File: config.mk
export PLATFORM = asap7
export DESIGN_NAME = stage_sequencer
export DESIGN_NICKNAME = d
export VERILOG_FILES = /design/src/rtl/seq_pkg.sv /design/src/rtl/seq_watchdog.sv /design/src/rtl/stage_sequencer.sv
export SDC_FILE = /design/constraint.sdc
export NUM_CORES = 1
export LEC_CHECK = 0
export BUFFER_PORTS_ARGS = -buffer_cell BUFx3_ASAP7_75t_R
export CORE_MARGIN = 1
export CORE_UTILIZATION = 57
export CORNER = WC
export CTS_CLUSTER_DIAMETER = 10
export DETAILED_ROUTE_END_ITERATION = 10
export GPL_ROUTABILITY_DRIVEN = 0
export MAX_ROUTING_LAYER = M5
export PLACE_DENSITY = 0.89
export SLEW_MARGIN = 10
export SYNTH_ARGS = -nofsm -noshare
export SYNTH_HDL_FRONTEND = slang
export SYNTH_SLANG_ARGS = --single-unit
File: constraint.sdc
# times in ps, capacitances in fF
create_clock -name clk -period 730 [get_ports clk]
set_input_delay 36.5 -clock clk [delete_from_list [all_inputs] [get_ports clk]]
set_output_delay 36.5 -clock clk [all_outputs]
set_load 2 [all_outputs]
File: src/rtl/seq_pkg.sv
// Shared types for the stage sequencer: state encoding, error codes and
// helpers mapping each stage-wait state to its expected kick and successor.
package seq_pkg;

   typedef enum logic [3:0] {
      IDLE   = 4'd0,
      LAUNCH = 4'd1,
      S_IF   = 4'd2,
      S_ID   = 4'd3,
      S_EX   = 4'd4,
      S_MEM  = 4'd5,
      S_WB   = 4'd6,
      HALTED = 4'd7,
      ERROR  = 4'd8
   } seq_state_t;

   localparam logic [1:0] ERR_NONE    = 2'd0;
   localparam logic [1:0] ERR_TIMEOUT = 2'd1;
   localparam logic [1:0] ERR_ORDER   = 2'd2;

   localparam int DEFAULT_TIMEOUT_CYCLES = 15;

   // Kick vectors are ordered {WB, MEM, EX, ID, IF}; zero means "not a stage-wait state".
   function automatic logic [4:0] expected_kick(input seq_state_t s);
      case (s)
         S_IF:    return 5'b00001;
         S_ID:    return 5'b00010;
         S_EX:    return 5'b00100;
         S_MEM:   return 5'b01000;
         S_WB:    return 5'b10000;
         default: return 5'b00000;
      endcase
   endfunction

   function automatic seq_state_t next_stage(input seq_state_t s);
      case (s)
         S_IF:    return S_ID;
         S_ID:    return S_EX;
         S_EX:    return S_MEM;
         S_MEM:   return S_WB;
         default: return s;
      endcase
   endfunction

endpackage

File: src/rtl/seq_watchdog.sv
// Per-stage watchdog: counts cycles spent in one stage-wait state and flags
// the cycle in which the LIMIT-th consecutive cycle is being spent there.
module seq_watchdog #(
   parameter  int LIMIT = 15,
   localparam int W     = $clog2(LIMIT + 1)
) (
   input  logic         clk,
   input  logic         reset,
   input  logic         clear,
   input  logic         enable,
   input  logic         load,
   input  logic [W-1:0] load_value,
   output logic         limit_hit
);

   logic [W-1:0] count;

   always_ff @(posedge clk or posedge reset) begin
      if (reset) begin
         count <= '0;
      end else if (clear) begin
         count <= '0;
      end else if (load) begin
         count <= load_value;
      end else if (enable && (count != W'(LIMIT))) begin
         count <= count + W'(1);
      end
   end

   // count is 0 in the first cycle of a state, so LIMIT-1 marks the LIMIT-th cycle.
   assign limit_hit = enable && (count == W'(LIMIT - 1));

endmodule

File: src/rtl/stage_sequencer.sv
// Central control FSM for the multi-cycle core: launches instructions, follows
// the IF->ID->EX->MEM->WB kick chain, counts retirements, handles run/step/halt.
module stage_sequencer
   import seq_pkg::*;
#(
   parameter int TIMEOUT_CYCLES = DEFAULT_TIMEOUT_CYCLES,
   parameter int RETIRE_W       = 32
) (
   input  logic                clk,
   input  logic                reset,
   input  logic                run,
   input  logic                step,
   input  logic                halt_req,
   input  logic                resume,
   input  logic                clear_err,
   input  logic                IF_kick_up,
   input  logic                ID_kick_up,
   input  logic                EX_kick_up,
   input  logic                MEM_kick_up,
   input  logic                WB_kick_up,
   output logic                start_kick,
   output logic [3:0]          state,
   output logic                busy,
   output logic                halted,
   output logic                err,
   output logic [1:0]          err_code,
   output logic [RETIRE_W-1:0] retire_count
);

   // All control inputs and kicks are single-cycle pulses sampled on the rising
   // clock edge; there is no back-pressure, so a pulse is either consumed or ignored.
   seq_state_t          cur, nxt;
   logic                halt_pending, halt_pending_nxt;
   logic                step_mode, step_mode_nxt;
   logic [1:0]          err_code_q, err_code_nxt;
   logic [RETIRE_W-1:0] retire_q;
   logic                retire_inc;
   logic                start_kick_q;

   logic [4:0] kicks;
   logic [4:0] exp_kick;
   logic       in_stage;
   logic       kick_hit;
   logic       order_err;
   logic       limit_hit;
   logic       timeout;

   assign kicks     = {WB_kick_up, MEM_kick_up, EX_kick_up, ID_kick_up, IF_kick_up};
   assign exp_kick  = expected_kick(cur);
   assign in_stage  = |exp_kick;
   assign kick_hit  = |(kicks & exp_kick);
   assign order_err = in_stage && |(kicks & ~exp_kick);
   assign timeout   = in_stage && limit_hit && !kick_hit;

   seq_watchdog #(.LIMIT(TIMEOUT_CYCLES)) u_wdog (
      .clk        (clk),
      .reset      (reset),
      .clear      (nxt != cur),
      .enable     (in_stage),
      .load       (1'b0),
      .load_value ('0),
      .limit_hit  (limit_hit)
   );

   always_comb begin
      nxt              = cur;
      step_mode_nxt    = step_mode;
      err_code_nxt     = err_code_q;
      retire_inc       = 1'b0;
      halt_pending_nxt = halt_pending;
      if (halt_req && (cur != HALTED) && (cur != ERROR)) begin
         halt_pending_nxt = 1'b1;
      end

      case (cur)
         IDLE: begin
            if (halt_req || halt_pending) begin
               nxt = HALTED;
            end else if (step) begin
               nxt           = LAUNCH;
               step_mode_nxt = 1'b1;
            end else if (run) begin
               nxt           = LAUNCH;
               step_mode_nxt = 1'b0;
            end
         end
         LAUNCH: nxt = S_IF;
         S_IF, S_ID, S_EX, S_MEM, S_WB: begin
            // Protocol error outranks a valid advance, which outranks timeout.
            if (order_err) begin
               nxt          = ERROR;
               err_code_nxt = ERR_ORDER;
            end else if (kick_hit) begin
               if (cur == S_WB) begin
                  retire_inc = 1'b1;
                  if (halt_pending || halt_req) nxt = HALTED;
                  else if (step_mode)           nxt = IDLE;
                  else if (run)                 nxt = LAUNCH;
                  else                          nxt = IDLE;
               end else begin
                  nxt = next_stage(cur);
               end
            end else if (timeout) begin
               nxt          = ERROR;
               err_code_nxt = ERR_TIMEOUT;
            end
         end
         HALTED: if (resume) nxt = IDLE;
         ERROR: begin
            if (clear_err) begin
               nxt          = IDLE;
               err_code_nxt = ERR_NONE;
            end
         end
         default: nxt = IDLE;
      endcase

      // A halt is consumed on entering HALTED; an abandoned instruction drops it.
      if ((nxt == HALTED) || (nxt == ERROR)) begin
         halt_pending_nxt = 1'b0;
      end
   end

   always_ff @(posedge clk or posedge reset) begin
      if (reset) begin
         cur          <= IDLE;
         halt_pending <= 1'b0;
         step_mode    <= 1'b0;
         err_code_q   <= ERR_NONE;
         retire_q     <= '0;
         start_kick_q <= 1'b0;
      end else begin
         cur          <= nxt;
         halt_pending <= halt_pending_nxt;
         step_mode    <= step_mode_nxt;
         err_code_q   <= err_code_nxt;
         if (retire_inc) retire_q <= retire_q + RETIRE_W'(1);
         // Registered while in LAUNCH, so the pulse lands in the first S_IF cycle.
         start_kick_q <= (cur == LAUNCH);
      end
   end

   assign start_kick   = start_kick_q;
   assign state        = cur;
   assign busy         = (cur == LAUNCH) || in_stage;
   assign halted       = (cur == HALTED);
   assign err          = (cur == ERROR);
   assign err_code     = err_code_q;
   assign retire_count = retire_q;

endmodule

* After elaboration in Yosys (flattened, before gate mapping)
Index checks and enable logic that the tools add are counted.
** Word-level totals
- Bits in registers :: 45
- Bits in latches :: 0
- Bits in writable memories :: 0
- ROM bits :: 0
- Bits of input ports :: 12
- Logic and storage cells :: 83
- Memories kept :: 0
** Operators by class
- $add $sub $neg :: 2
- $mul :: 0
- Div/mod/pow operators :: 0
- $lt $le $gt $ge :: 0
- Equality and inequality tests :: 18
- Shift-type cells :: 0
- Mux-type cells :: 30
- Bitwise logic cells :: 4
- Reductions and logical operators :: 22
** Operators by type and width (number)
- 4-bit 2-to-1 mux :: 11
- 32-bit by 1-bit adder with 32-bit output, second input constant :: 1
- 5-bit case mux with 5 select lines :: 1
- 4-bit by 3-bit == test with 1-bit output, second input constant :: 5
- 4-bit case mux with 5 select lines :: 1
- 5-bit OR reduction :: 4
- 4-bit case mux with 4 select lines :: 1
- 4-bit == test, second input constant :: 3
- 5-bit bitwise AND :: 2
- 1-bit 2-to-1 mux :: 10
- 4-bit by 2-bit == test with 1-bit output, second input constant :: 2
- 2-bit 2-to-1 mux :: 4
- 4-bit inequality test, second input constant :: 2
- 2-bit nonzero test :: 4
- 1-bit logical AND :: 7
- 3-bit inequality test, second input constant :: 2
- 5-bit NOT :: 1
- 4-bit by 1-bit adder with 4-bit output, second input constant :: 1
- 4-bit by 1-bit == test with 1-bit output, second input constant :: 1
- 4-bit zero test :: 1
- 4-bit by 3-bit inequality test with 1-bit output, second input constant :: 1
- 4-bit inequality test :: 1
- 2-bit case mux with 2 select lines :: 1
- 4-bit AND reduction :: 1
- 6 further kinds :: 8

* Longest topological paths before layout
Gate-level depths: netlist (run 1).
- Word-level depth :: 13
- Depth in mapped cells :: 9

* Modules after synthesis
From an unflattened synthesis (run 1), not the netlist that was laid out.
** Unflattened totals
- Cell total of the unflattened synthesis :: 297
- Area, all modules :: 41.480 µm²
** Modules (own cells, without submodules)
- stage_sequencer :: times used 1, cells each 264, area an instance 36.931 µm², seq. area each 15.542 µm²
- seq_watchdog :: times used 1, cells each 33, area an instance 4.549 µm², seq. area each 1.516 µm²

* Worst setup path before layout (run 1)
OpenSTA, ideal clock, no wires.
- Path kind :: register to register
- Start :: register cur[2] (netlist: state[2])
- End :: register u_wdog.count[0]
- Library setup time :: 36.3 ps
- Data arrival time :: 498.7 ps
- Required time :: 693.7 ps
- Slack :: 195.0 ps
- Stages on the path, launching flop included :: 9
- Period minus slack after synthesis :: 535.0 ps
- Cell sequence :: DFFASRHQNx1 BUFx3 NAND2x1 AND3x1 AND2x2 NAND3x1 OR4x1 NAND3x1 AND4x1
** Between the ends
- Longest elaborated chain between the ends :: 12
** RTL lines
- start: declaration :: line stage_sequencer.sv:32 : seq_state_t cur, nxt;
- start signal: assignment :: line stage_sequencer.sv:133 : cur <= nxt;
- 4-bit by 3-bit == test with 1-bit output (tied with other cells) :: line seq_pkg.sv:25, stage_sequencer.sv:75, stage_sequencer.sv:94
- 5-bit case mux with 5 select lines :: line seq_pkg.sv:25 : case (s)
- 5-bit bitwise AND / 5-bit OR reduction (equally long branches) :: line stage_sequencer.sv:51, stage_sequencer.sv:50
- 5-bit OR reduction / 1-bit logical AND (equally long branches) :: line stage_sequencer.sv:51, seq_watchdog.sv:31
- 1-bit zero test / 1-bit logical AND (equally long branches) :: line stage_sequencer.sv:53 : assign timeout = in_stage && limit_hit && !kick_hit;
- 1-bit logical AND :: line stage_sequencer.sv:53
- 4-bit 2-to-1 mux :: line stage_sequencer.sv:103 : end else if (timeout) begin
- 4-bit 2-to-1 mux :: line stage_sequencer.sv:93 : end else if (kick_hit) begin
- 4-bit 2-to-1 mux :: line stage_sequencer.sv:90 : if (order_err) begin
- 4-bit case mux with 5 select lines :: line stage_sequencer.sv:75 : case (cur)
- 4-bit inequality test :: line stage_sequencer.sv:58 : .clear (nxt != cur),
- 4-bit 2-to-1 mux / 2-bit nonzero test (equally long branches)
- end signal: assignment :: line seq_watchdog.sv:24 : count <= load_value;
- end signal: assignment :: line seq_watchdog.sv:26 : count <= count + W'(1);
- end: declaration :: line seq_watchdog.sv:16 : logic [W-1:0] count;
Parallel ways exist; a longest one is shown, timed or not.
A chain may end at the register's enable or synchronous reset.

* Worst setup path in the final report (run 1)
- Start :: register cur[1] (netlist: state[1])
- End :: register retire_q[27] (netlist: retire_count[27])
** Between the ends
- Longest elaborated chain between the ends :: 8
** RTL lines
- 4-bit by 3-bit == test with 1-bit output (tied with other cells) :: line seq_pkg.sv:25, stage_sequencer.sv:75, stage_sequencer.sv:94
- 5-bit case mux with 5 select lines :: line seq_pkg.sv:25
- 5-bit NOT :: line stage_sequencer.sv:52 : assign order_err = in_stage && |(kicks & ~exp_kick);
- 5-bit bitwise AND :: line stage_sequencer.sv:52
- 5-bit OR reduction :: line stage_sequencer.sv:52
- 1-bit logical AND :: line stage_sequencer.sv:52
- 1-bit 2-to-1 mux :: line stage_sequencer.sv:90
- 1-bit 2-to-1 mux * :: line stage_sequencer.sv:75
- end signal: assignment :: line stage_sequencer.sv:137 : if (retire_inc) retire_q <= retire_q + RETIRE_W'(1);
- end: declaration :: line stage_sequencer.sv:36 : logic [RETIRE_W-1:0] retire_q;
Every way passes the cells marked *; elsewhere a longest branch is shown, timed or not.

==> impl_metrics.csv, run 1 <==
group,metric,value,unit
sta,max_slew.worst_pin.slew,266.0,ps
power_and_ir_drop,powerDensity,3852,mW/mm2
global_routing,grt_pass1_wl,1.285,mm
placement,place_area,48.17,um2
placement,pre_cts_ws,99.77,ps
sta,period_needed,648.7,ps
layout,nFillCells,353,
logic_synthesis,async_reset_ff_frac,1.000,
floorplan,rows,30,
layout,regArea,17.06,um2
logic_synthesis,synth_cell_types,37,
global_routing,grt_max_degree,40,
clock_tree,tritoncts,"built",
sta,finalClockSkew,10.96,ps
drt,dr.first_iter.drc_count,104,
clock_tree,clockBufferDepth,2,
worst_hold_path,min_from,"IF_kick_up",
sta,holdWs,5.621,ps
clock_tree,root_buffer,"BUFx2",
drt,drt_pass1_iterations,3,
power_and_ir_drop,pwr-share-seq,0.334,
placement,dp.cells,433,
clock_tree,cts-buffers-inserted,5,
sta,maxSlewHeadroom,0.1687,
layout,drive_gt1_frac,0.3377,
drt,dr_total_vias,2958,
logic_synthesis,synth_top_flop_cell,"DFFASRHQNx1",
sta,final.period_utilization,0.8886,
logic_synthesis,synthAdderAreaFrac,0,
drt,antenna_left,0,
layout,stdcell_area,49.08,um2
power_and_ir_drop,switching_share,0.4379,
clock_tree,clk_pin_slew,68,ps
power_and_ir_drop,intPower,0.1058,mW
global_routing,grt_pass1_vias,2846,
power_and_ir_drop,p_clk_frac,0.142,
placement,io_buffers,53,
logic_synthesis,synthCells,284,
sta,fin_ws,81.34,ps
setup_path,critPathRequiredTime,790,ps
floorplan,chipHeight,10.44,um
power_and_ir_drop,switchingPower,0.08279,mW
logic_synthesis,synth-compound-area-share,0.1106,
logic_synthesis,ys_seq_area_frac,0.4200,
floorplan,die_area,109.0,um2
drt,wirelength,772,um
clock_tree,htreeDepth,2,
power_and_ir_drop,combPwrFrac,0.524,
layout,final_util,0.7239,
setup_path,cp-start-kind,"flop",
power_and_ir_drop,p_total,0.1891,mW
setup_path,regToRegStartpoint,"state[1]",
floorplan,start_util,0.5991,
setup_path,crit_start,"state[1]",
layout,n_antenna_cell,0,
sta,rsz0062_at_grt,"false",
setup_path,path_class,"flop to flop",
sta,fmax,1.542,GHz
logic_synthesis,synth_comb_area_leader,"simple AND/OR/NAND/NOR gates",
floorplan,coreArea,67.80,um2
placement,place_hpwl,606.2,um
layout,area_delta_synth_final,20.82,%
logic_synthesis,synth-simple-area-share,0.2710,
floorplan,ios,54,
sta,tns,0,ps
power_and_ir_drop,ir_worst_vdd,1.574,mV
sta,hold_viol_final,0,
logic_synthesis,synth_xor_area_frac,0.1163,
run_status,status,"completed",
sta,slew_violations,0,
layout,multiInputGateArea,20.22,um2
logic_synthesis,ys_ff_latch,45,
floorplan,die_w,10.44,um
logic_synthesis,ys_warn_count,1,
setup_path,critical_path_arrival,709,ps
drt,post_drt_wl_per_cell,1.735,um
drt,route.detailed.drc,0,
layout,fin_nets,396,
layout,final_cells,445,
setup_path,end_kind,"flop",
setup_path,path_max_fanout,21,
logic_synthesis,syn_avg_cell_area,0.1430,um2
drt,via_per_inst,6.647,
clock_tree,cts_post_setup_buffers_inserted,0,
clock_tree,clock_latency,85,ps
power_and_ir_drop,p_leak,473.7,nW
clock_tree,cts_sinks,45,
worst_hold_path,min_path_type,"input pin to flop",
logic_synthesis,syn-cell-area,40.62,um2
sta,finalSetupViolCount,0,
job,maxCapViolCount,0,
global_routing,overflow,0,
global_routing,gr-usage-all-layers,0.1138,
## power by group through the flow
stage,Sequential (mW),Combinational [mW],Clock [mW]
2_1_floorplan,0.0606,0.0835,0
3_3_place_gp,0.0639,0.0967,0
3_5_place_dp,0.0643,0.0979,0
4_1_cts,0.0630,0.0984,0.0270
5_1_grt,0.0637,0.103,0.0285
6_report,0.0631,0.0991,0.0269
## synthesized netlist by cell type, types with 3 or more instances
| library cell | count | area, um2 |
|---|---|---|
| AO21x1 | 6 | 0.5249 |
| XNOR2x1 | 5 | 0.8748 |
| OR3x1 | 26 | 2.274 |
| BUFx3 | 5 | 0.4374 |
| NOR2x1 | 9 | 0.7873 |
| OAI21x1 | 6 | 0.6998 |
| AND2x2 | 12 | 1.050 |
| AND4x1 | 3 | 0.3062 |
| NAND3x1 | 4 | 0.6415 |
| OR2x2 | 6 | 0.5249 |
| BUFx2 | 5 | 0.3645 |
| OR4x1 | 18 | 1.837 |
| XNOR2x2 | 24 | 3.849 |
| DFFASRHQNx1 | 45 | 17.06 |
| AND3x1 | 11 | 0.9623 |
| OAI22x1 | 3 | 0.4374 |
| OR5x1 | 8 | 0.9331 |
| NAND2x1 | 13 | 1.137 |
| OA21x2 | 7 | 0.7144 |
| INVx1 | 46 | 2.012 |
## kinds of logic after synthesis
kind of cell / count (synthesis)
AO/OA/AOI/OAI: 35
XOR/XNOR: 29
buffers and inverters: 61
flip-flops: 45
other: 1
AND/OR/NAND/NOR: 113
## placed cells by master (no fill, tap or decap)
master       instances
BUFx3               53
INVx1               45
DFFASRHQNx1         45
TIEHIx1             45
OR3x1               26
XNOR2x2             24
OR4x1               18
BUFx2               14
NAND2x1             13
AND2x2              12
AND3x1              11
NOR2x1               9
OR5x1                8
OA21x2               7
AO21x1               6
OR2x2                6
OAI21x1              6
XNOR2x1              5
NAND3x1              4
INVx2                3
OAI22x1              3
AND4x1               3
INVx5                2
AO31x2               2
AOI21x1              2
OA211x2              2
AOI22x1              2
AND2x4               1
NAND3x2              1
OA22x2               1
OA31x2               1
AO221x1              1
AND5x1               1
AOI221x1             1
AOI211x1             1
INVx3                1
## per-layer routing
| layer | vias to the layer above | routed length (um) | global-route usage |
|---|---|---|---|
| M1 | 1096 | - | - |
| M2 | 1624 | 269 | 0.1984 |
| M3 | 200 | 395 | 0.1827 |
| M4 | 38 | 75 | 0.02020 |
| M5 | 0 | 32 | 0.02444 |
| M6 | 0 | 0 | - |
| M7 | - | 0 | - |
## layout make-up
| class | instances | area share |
|---|---|---|
| Multi-Input combinational cell | 177 | 0.4121 |
| Sequential cell | 45 | 0.3476 |
| Timing Repair Buffer | 61 | 0.1064 |
| Inverter | 49 | 0.04575 |
| Tie cell | 45 | 0.04011 |
| Tap cell | 60 | 0.03565 |
| Clock buffer | 6 | 0.008913 |
| Clock inverter | 2 | 0.003565 |
## path summary, 6_finish.rpt
kind,end,cells past startpoint,slack [ps]
min in group asynchronous,retire_count[31],5,22
worst max register to register,retire_count[27],7,81
worst min register to register,err_code[0],1,83
max in group asynchronous,halt_pending,5,575
worst min-delay path,err_code[0],4,6
worst max-delay path,retire_count[27],7,81
## sequential cells by signal, summed over array words and instances, names as in the netlist
| signal | cells |
|---|---|
| err_code | 2 |
| halt_pending | 1 |
| retire_count | 32 |
| start_kick | 1 |
| state | 4 |
| step_mode | 1 |
| u_wdog.count | 4 |
## critical path: stages, from the launching register on
cell,delay (ps)
DFFASRHQNx1,159
INVx5,34
OR3x1,57
OAI22x1,46
NAND3x2,39
OR4x1,146
OR5x1,92
XNOR2x2,47
## repair_timing
item                                    in CTS  in global routing
hold buffers                                 4                  0
endpoints found under the hold margin        7                  0
endpoints found under the setup margin       0                  0
resized for setup                            0                  0
Power figures use the tool's default switching activity.
==> inputs of run 2 (changes only) <==
Settings changed: ABC_AREA from default to 1, CORE_UTILIZATION 57 to 58.
==> run 2 against run 1 <==
Effect of this change: combinational power rose by 18%; total power rose by 10%; sequential share of layout area fell by 3.8 points; sequential power rose by 4.3%; critical endpoint is now retire_count[23]; critical path depth rose by 3; non-clock buffer count fell by 2; largest cell class unchanged.
==> impl_metrics.csv, run 2 <==
group,metric,value,unit
drt,antenna_left,0,
logic_synthesis,synthCells,348,
logic_synthesis,synth_area_leaders,"DFFASRHQNx1 37%, XOR2x2 7.6%, INVx1 5.9%, NAND2x1 5.5%, NOR2x1 4.7%",
layout,nFillCells,398,
clock_tree,clockBufferDepth,2,
drt,route.detailed.drc,0,
layout,fin_nets,463,
logic_synthesis,synth_cell_types,30,
clock_tree,cts_sinks,45,
logic_synthesis,synth_top_area_frac,0.3675,
floorplan,start_util,0.6030,
sta,finalClockSkew,9.574,ps
layout,n_antenna_cell,0,
setup_path,cp-start-kind,"flop",
power_and_ir_drop,p_total,0.2082,mW
global_routing,grt_pass1_vias,3044,
floorplan,coreArea,76.98,um2
logic_synthesis,async_reset_ff_frac,1.000,
setup_path,critical_path_arrival,711,ps
sta,tns,0,ps
sta,fmax,1.525,GHz
layout,area_delta_synth_final,18.69,%
sta,period_needed,655.7,ps
clock_tree,cts-buffers-inserted,5,
logic_synthesis,yosysMostFrequentCell,"INVx1",
drt,dr.first_iter.drc_count,68,
worst_hold_path,min_path_type,"input pin to asynchronous set/reset pin",
logic_synthesis,syn-cell-area,46.42,um2
clock_tree,tritoncts,"built",
global_routing,grt_pass1_wl,1.397,mm
clock_tree,clock_latency,82,ps
floorplan,ios,54,
setup_path,end_kind,"flop",
clock_tree,htreeDepth,2,
setup_path,path_max_fanout,12,
drt,drt_pass1_iterations,4,
drt,wirelength,819,um
setup_path,r2r_slack,74,ps
power_and_ir_drop,ir_worst_vdd,1.408,mV
clock_tree,root_buffer,"BUFx2",
sta,finalSetupViolCount,0,
logic_synthesis,synth_top_area_cell,"DFFASRHQNx1",
placement,io_buffers,53,
layout,largest_register_ffs,32,
sta,final.period_utilization,0.8982,
setup_path,path_class,"flop to flop",
placement,place_hpwl,687.8,um
global_routing,overflow,0,
layout,final_util,0.7157,
sta,max_slew.worst_pin.slew,217.0,ps
floorplan,chipHeight,10.95,um
job,maxCapViolCount,0,
floorplan,die_area,119.8,um2
layout,mostFrequentLayoutCell,"INVx1",
global_routing,grt_max_degree,33,
sta,slew_violations,0,
logic_synthesis,syn_avg_cell_area,0.1334,um2
sta,hold_viol_final,0,
clock_tree,clk_pin_slew,61,ps
sta,rsz0062_at_grt,"false",
power_and_ir_drop,p_leak,623.3,nW
logic_synthesis,ys_warn_count,1,
drt,via_per_inst,6.244,
drt,dr_total_vias,3222,
setup_path,critPathRequiredTime,785,ps
logic_synthesis,ys_seq_area_frac,0.3675,
logic_synthesis,ys_ff_latch,45,
layout,final_cell_mix,"62 x INVx1, 53 x BUFx3, 45 x DFFASRHQNx1, 45 x TIEHIx1, 29 x NAND2x1",
run_status,status,"completed",
power_and_ir_drop,powerDensity,3779,mW/mm2
clock_tree,cts_post_setup_buffers_inserted,0,
layout,drive_gt1_frac,0.3274,
global_routing,gr-usage-all-layers,0.1130,
drt,post_drt_wl_per_cell,1.587,um
logic_synthesis,synth_top_cells_by_count,"63 x INVx1, 45 x DFFASRHQNx1, 29 x NAND2x1",
sta,maxSlewHeadroom,0.3220,
floorplan,die_w,10.95,um
logic_synthesis,synth_top_flop_cell,"DFFASRHQNx1",
floorplan,rows,32,
-- run 2: changes by cell type after synthesis, sizes merged, moves of 17 or more --
| cell | before | now |
|---|---|---|
| NOR2 | 9 | 33 |
| INV | 49 | 73 |
| OR3 | 26 | 7 |
| XNOR2 | 29 | 0 |
| AO21 | 6 | 23 |
| NAND2 | 13 | 33 |
| XOR2 | 0 | 23 |
-- run 2: final timing paths --
| path | cells after the start | from | to |
|---|---|---|---|
| max | 10 | state[0] | retire_count[23] |
| min | 4 | reset | retire_count[3] |
| max reg2reg | 10 | state[0] | retire_count[23] |
| min reg2reg | 2 | retire_count[26] | retire_count[26] |
| max in group asynchronous | 5 | reset | retire_count[31] |
| min in group clk | 4 | run | step_mode |
-- run 2: layer usage --
metal / wire length [um] / global-route usage / vias to the layer above
M7: 0 / - / -
M4: 69 / 0.02360 / 35
M1: - / - / 1238
M6: 0 / - / 0
M5: 20 / 0.01794 / 0
M3: 448 / 0.1922 / 187
M2: 280 / 0.1854 / 1762
-- run 2: area by class of cell --
class                           count  area (um2)  share of cell area
Inverter                           73       3.499             0.06351
Tie cell                           45       1.968             0.03572
Clock inverter                      1     0.08748            0.001588
Multi-Input combinational cell    222       25.03              0.4544
Timing Repair Buffer               59       5.074             0.09209
Tap cell                           64       1.866             0.03387
Clock buffer                        7      0.5103            0.009262
Sequential cell                    45       17.06              0.3096
-- run 2: metrics by stage --
stage | setup slack [ps] | instances | area (um2) | hold slack (ps)
floorplan | 213.5 | 392 | 48.35 | 47.09
global placement | 102.7 | 504 | 54.21 | 62.27
detailed placement | 87.96 | 504 | 54.21 | 62.60
CTS | 79.55 | 516 | 55.10 | 11.27
global route | 55.74 | 516 | 55.10 | 9.840
finish | 74.34 | 516 | 55.10 | 12.27
-- run 2: critical path: stages (launching register included) --
cell and delay (ps):
DFFASRHQNx1 173, NOR2x1 76, NAND2x1 49, NAND2x1 18
AND2x2 39, AND3x1 87, INVx4 39, NOR2x2 34
NAND2x1 33, NOR2x1 23, XOR2x2 54
-- run 2: what timing repair did --
action                     in CTS  in global routing
resized for setup               0                  0
hold buffers                    4                  0
hold endpoints to repair       14                  0
setup endpoints to repair       0                  0
-- run 2: power by group --
part	internal (mW)	switching, mW	total, mW
Combinational	0.0465	0.0695	0.117
Clock	0.00816	0.0176	0.0258
Sequential	0.0546	0.0111	0.0658
-- run 2: cell families (layout without fill, tap and decap cells) --
kind of cell	Yosys count	after routing	synth area share
other cells	1	45	0.0009422
flops	45	45	0.3675
xor+xnor	23	23	0.07977
buf+inv	80	140	0.09234
simple gates	142	142	0.3335
compound gates	57	57	0.1259
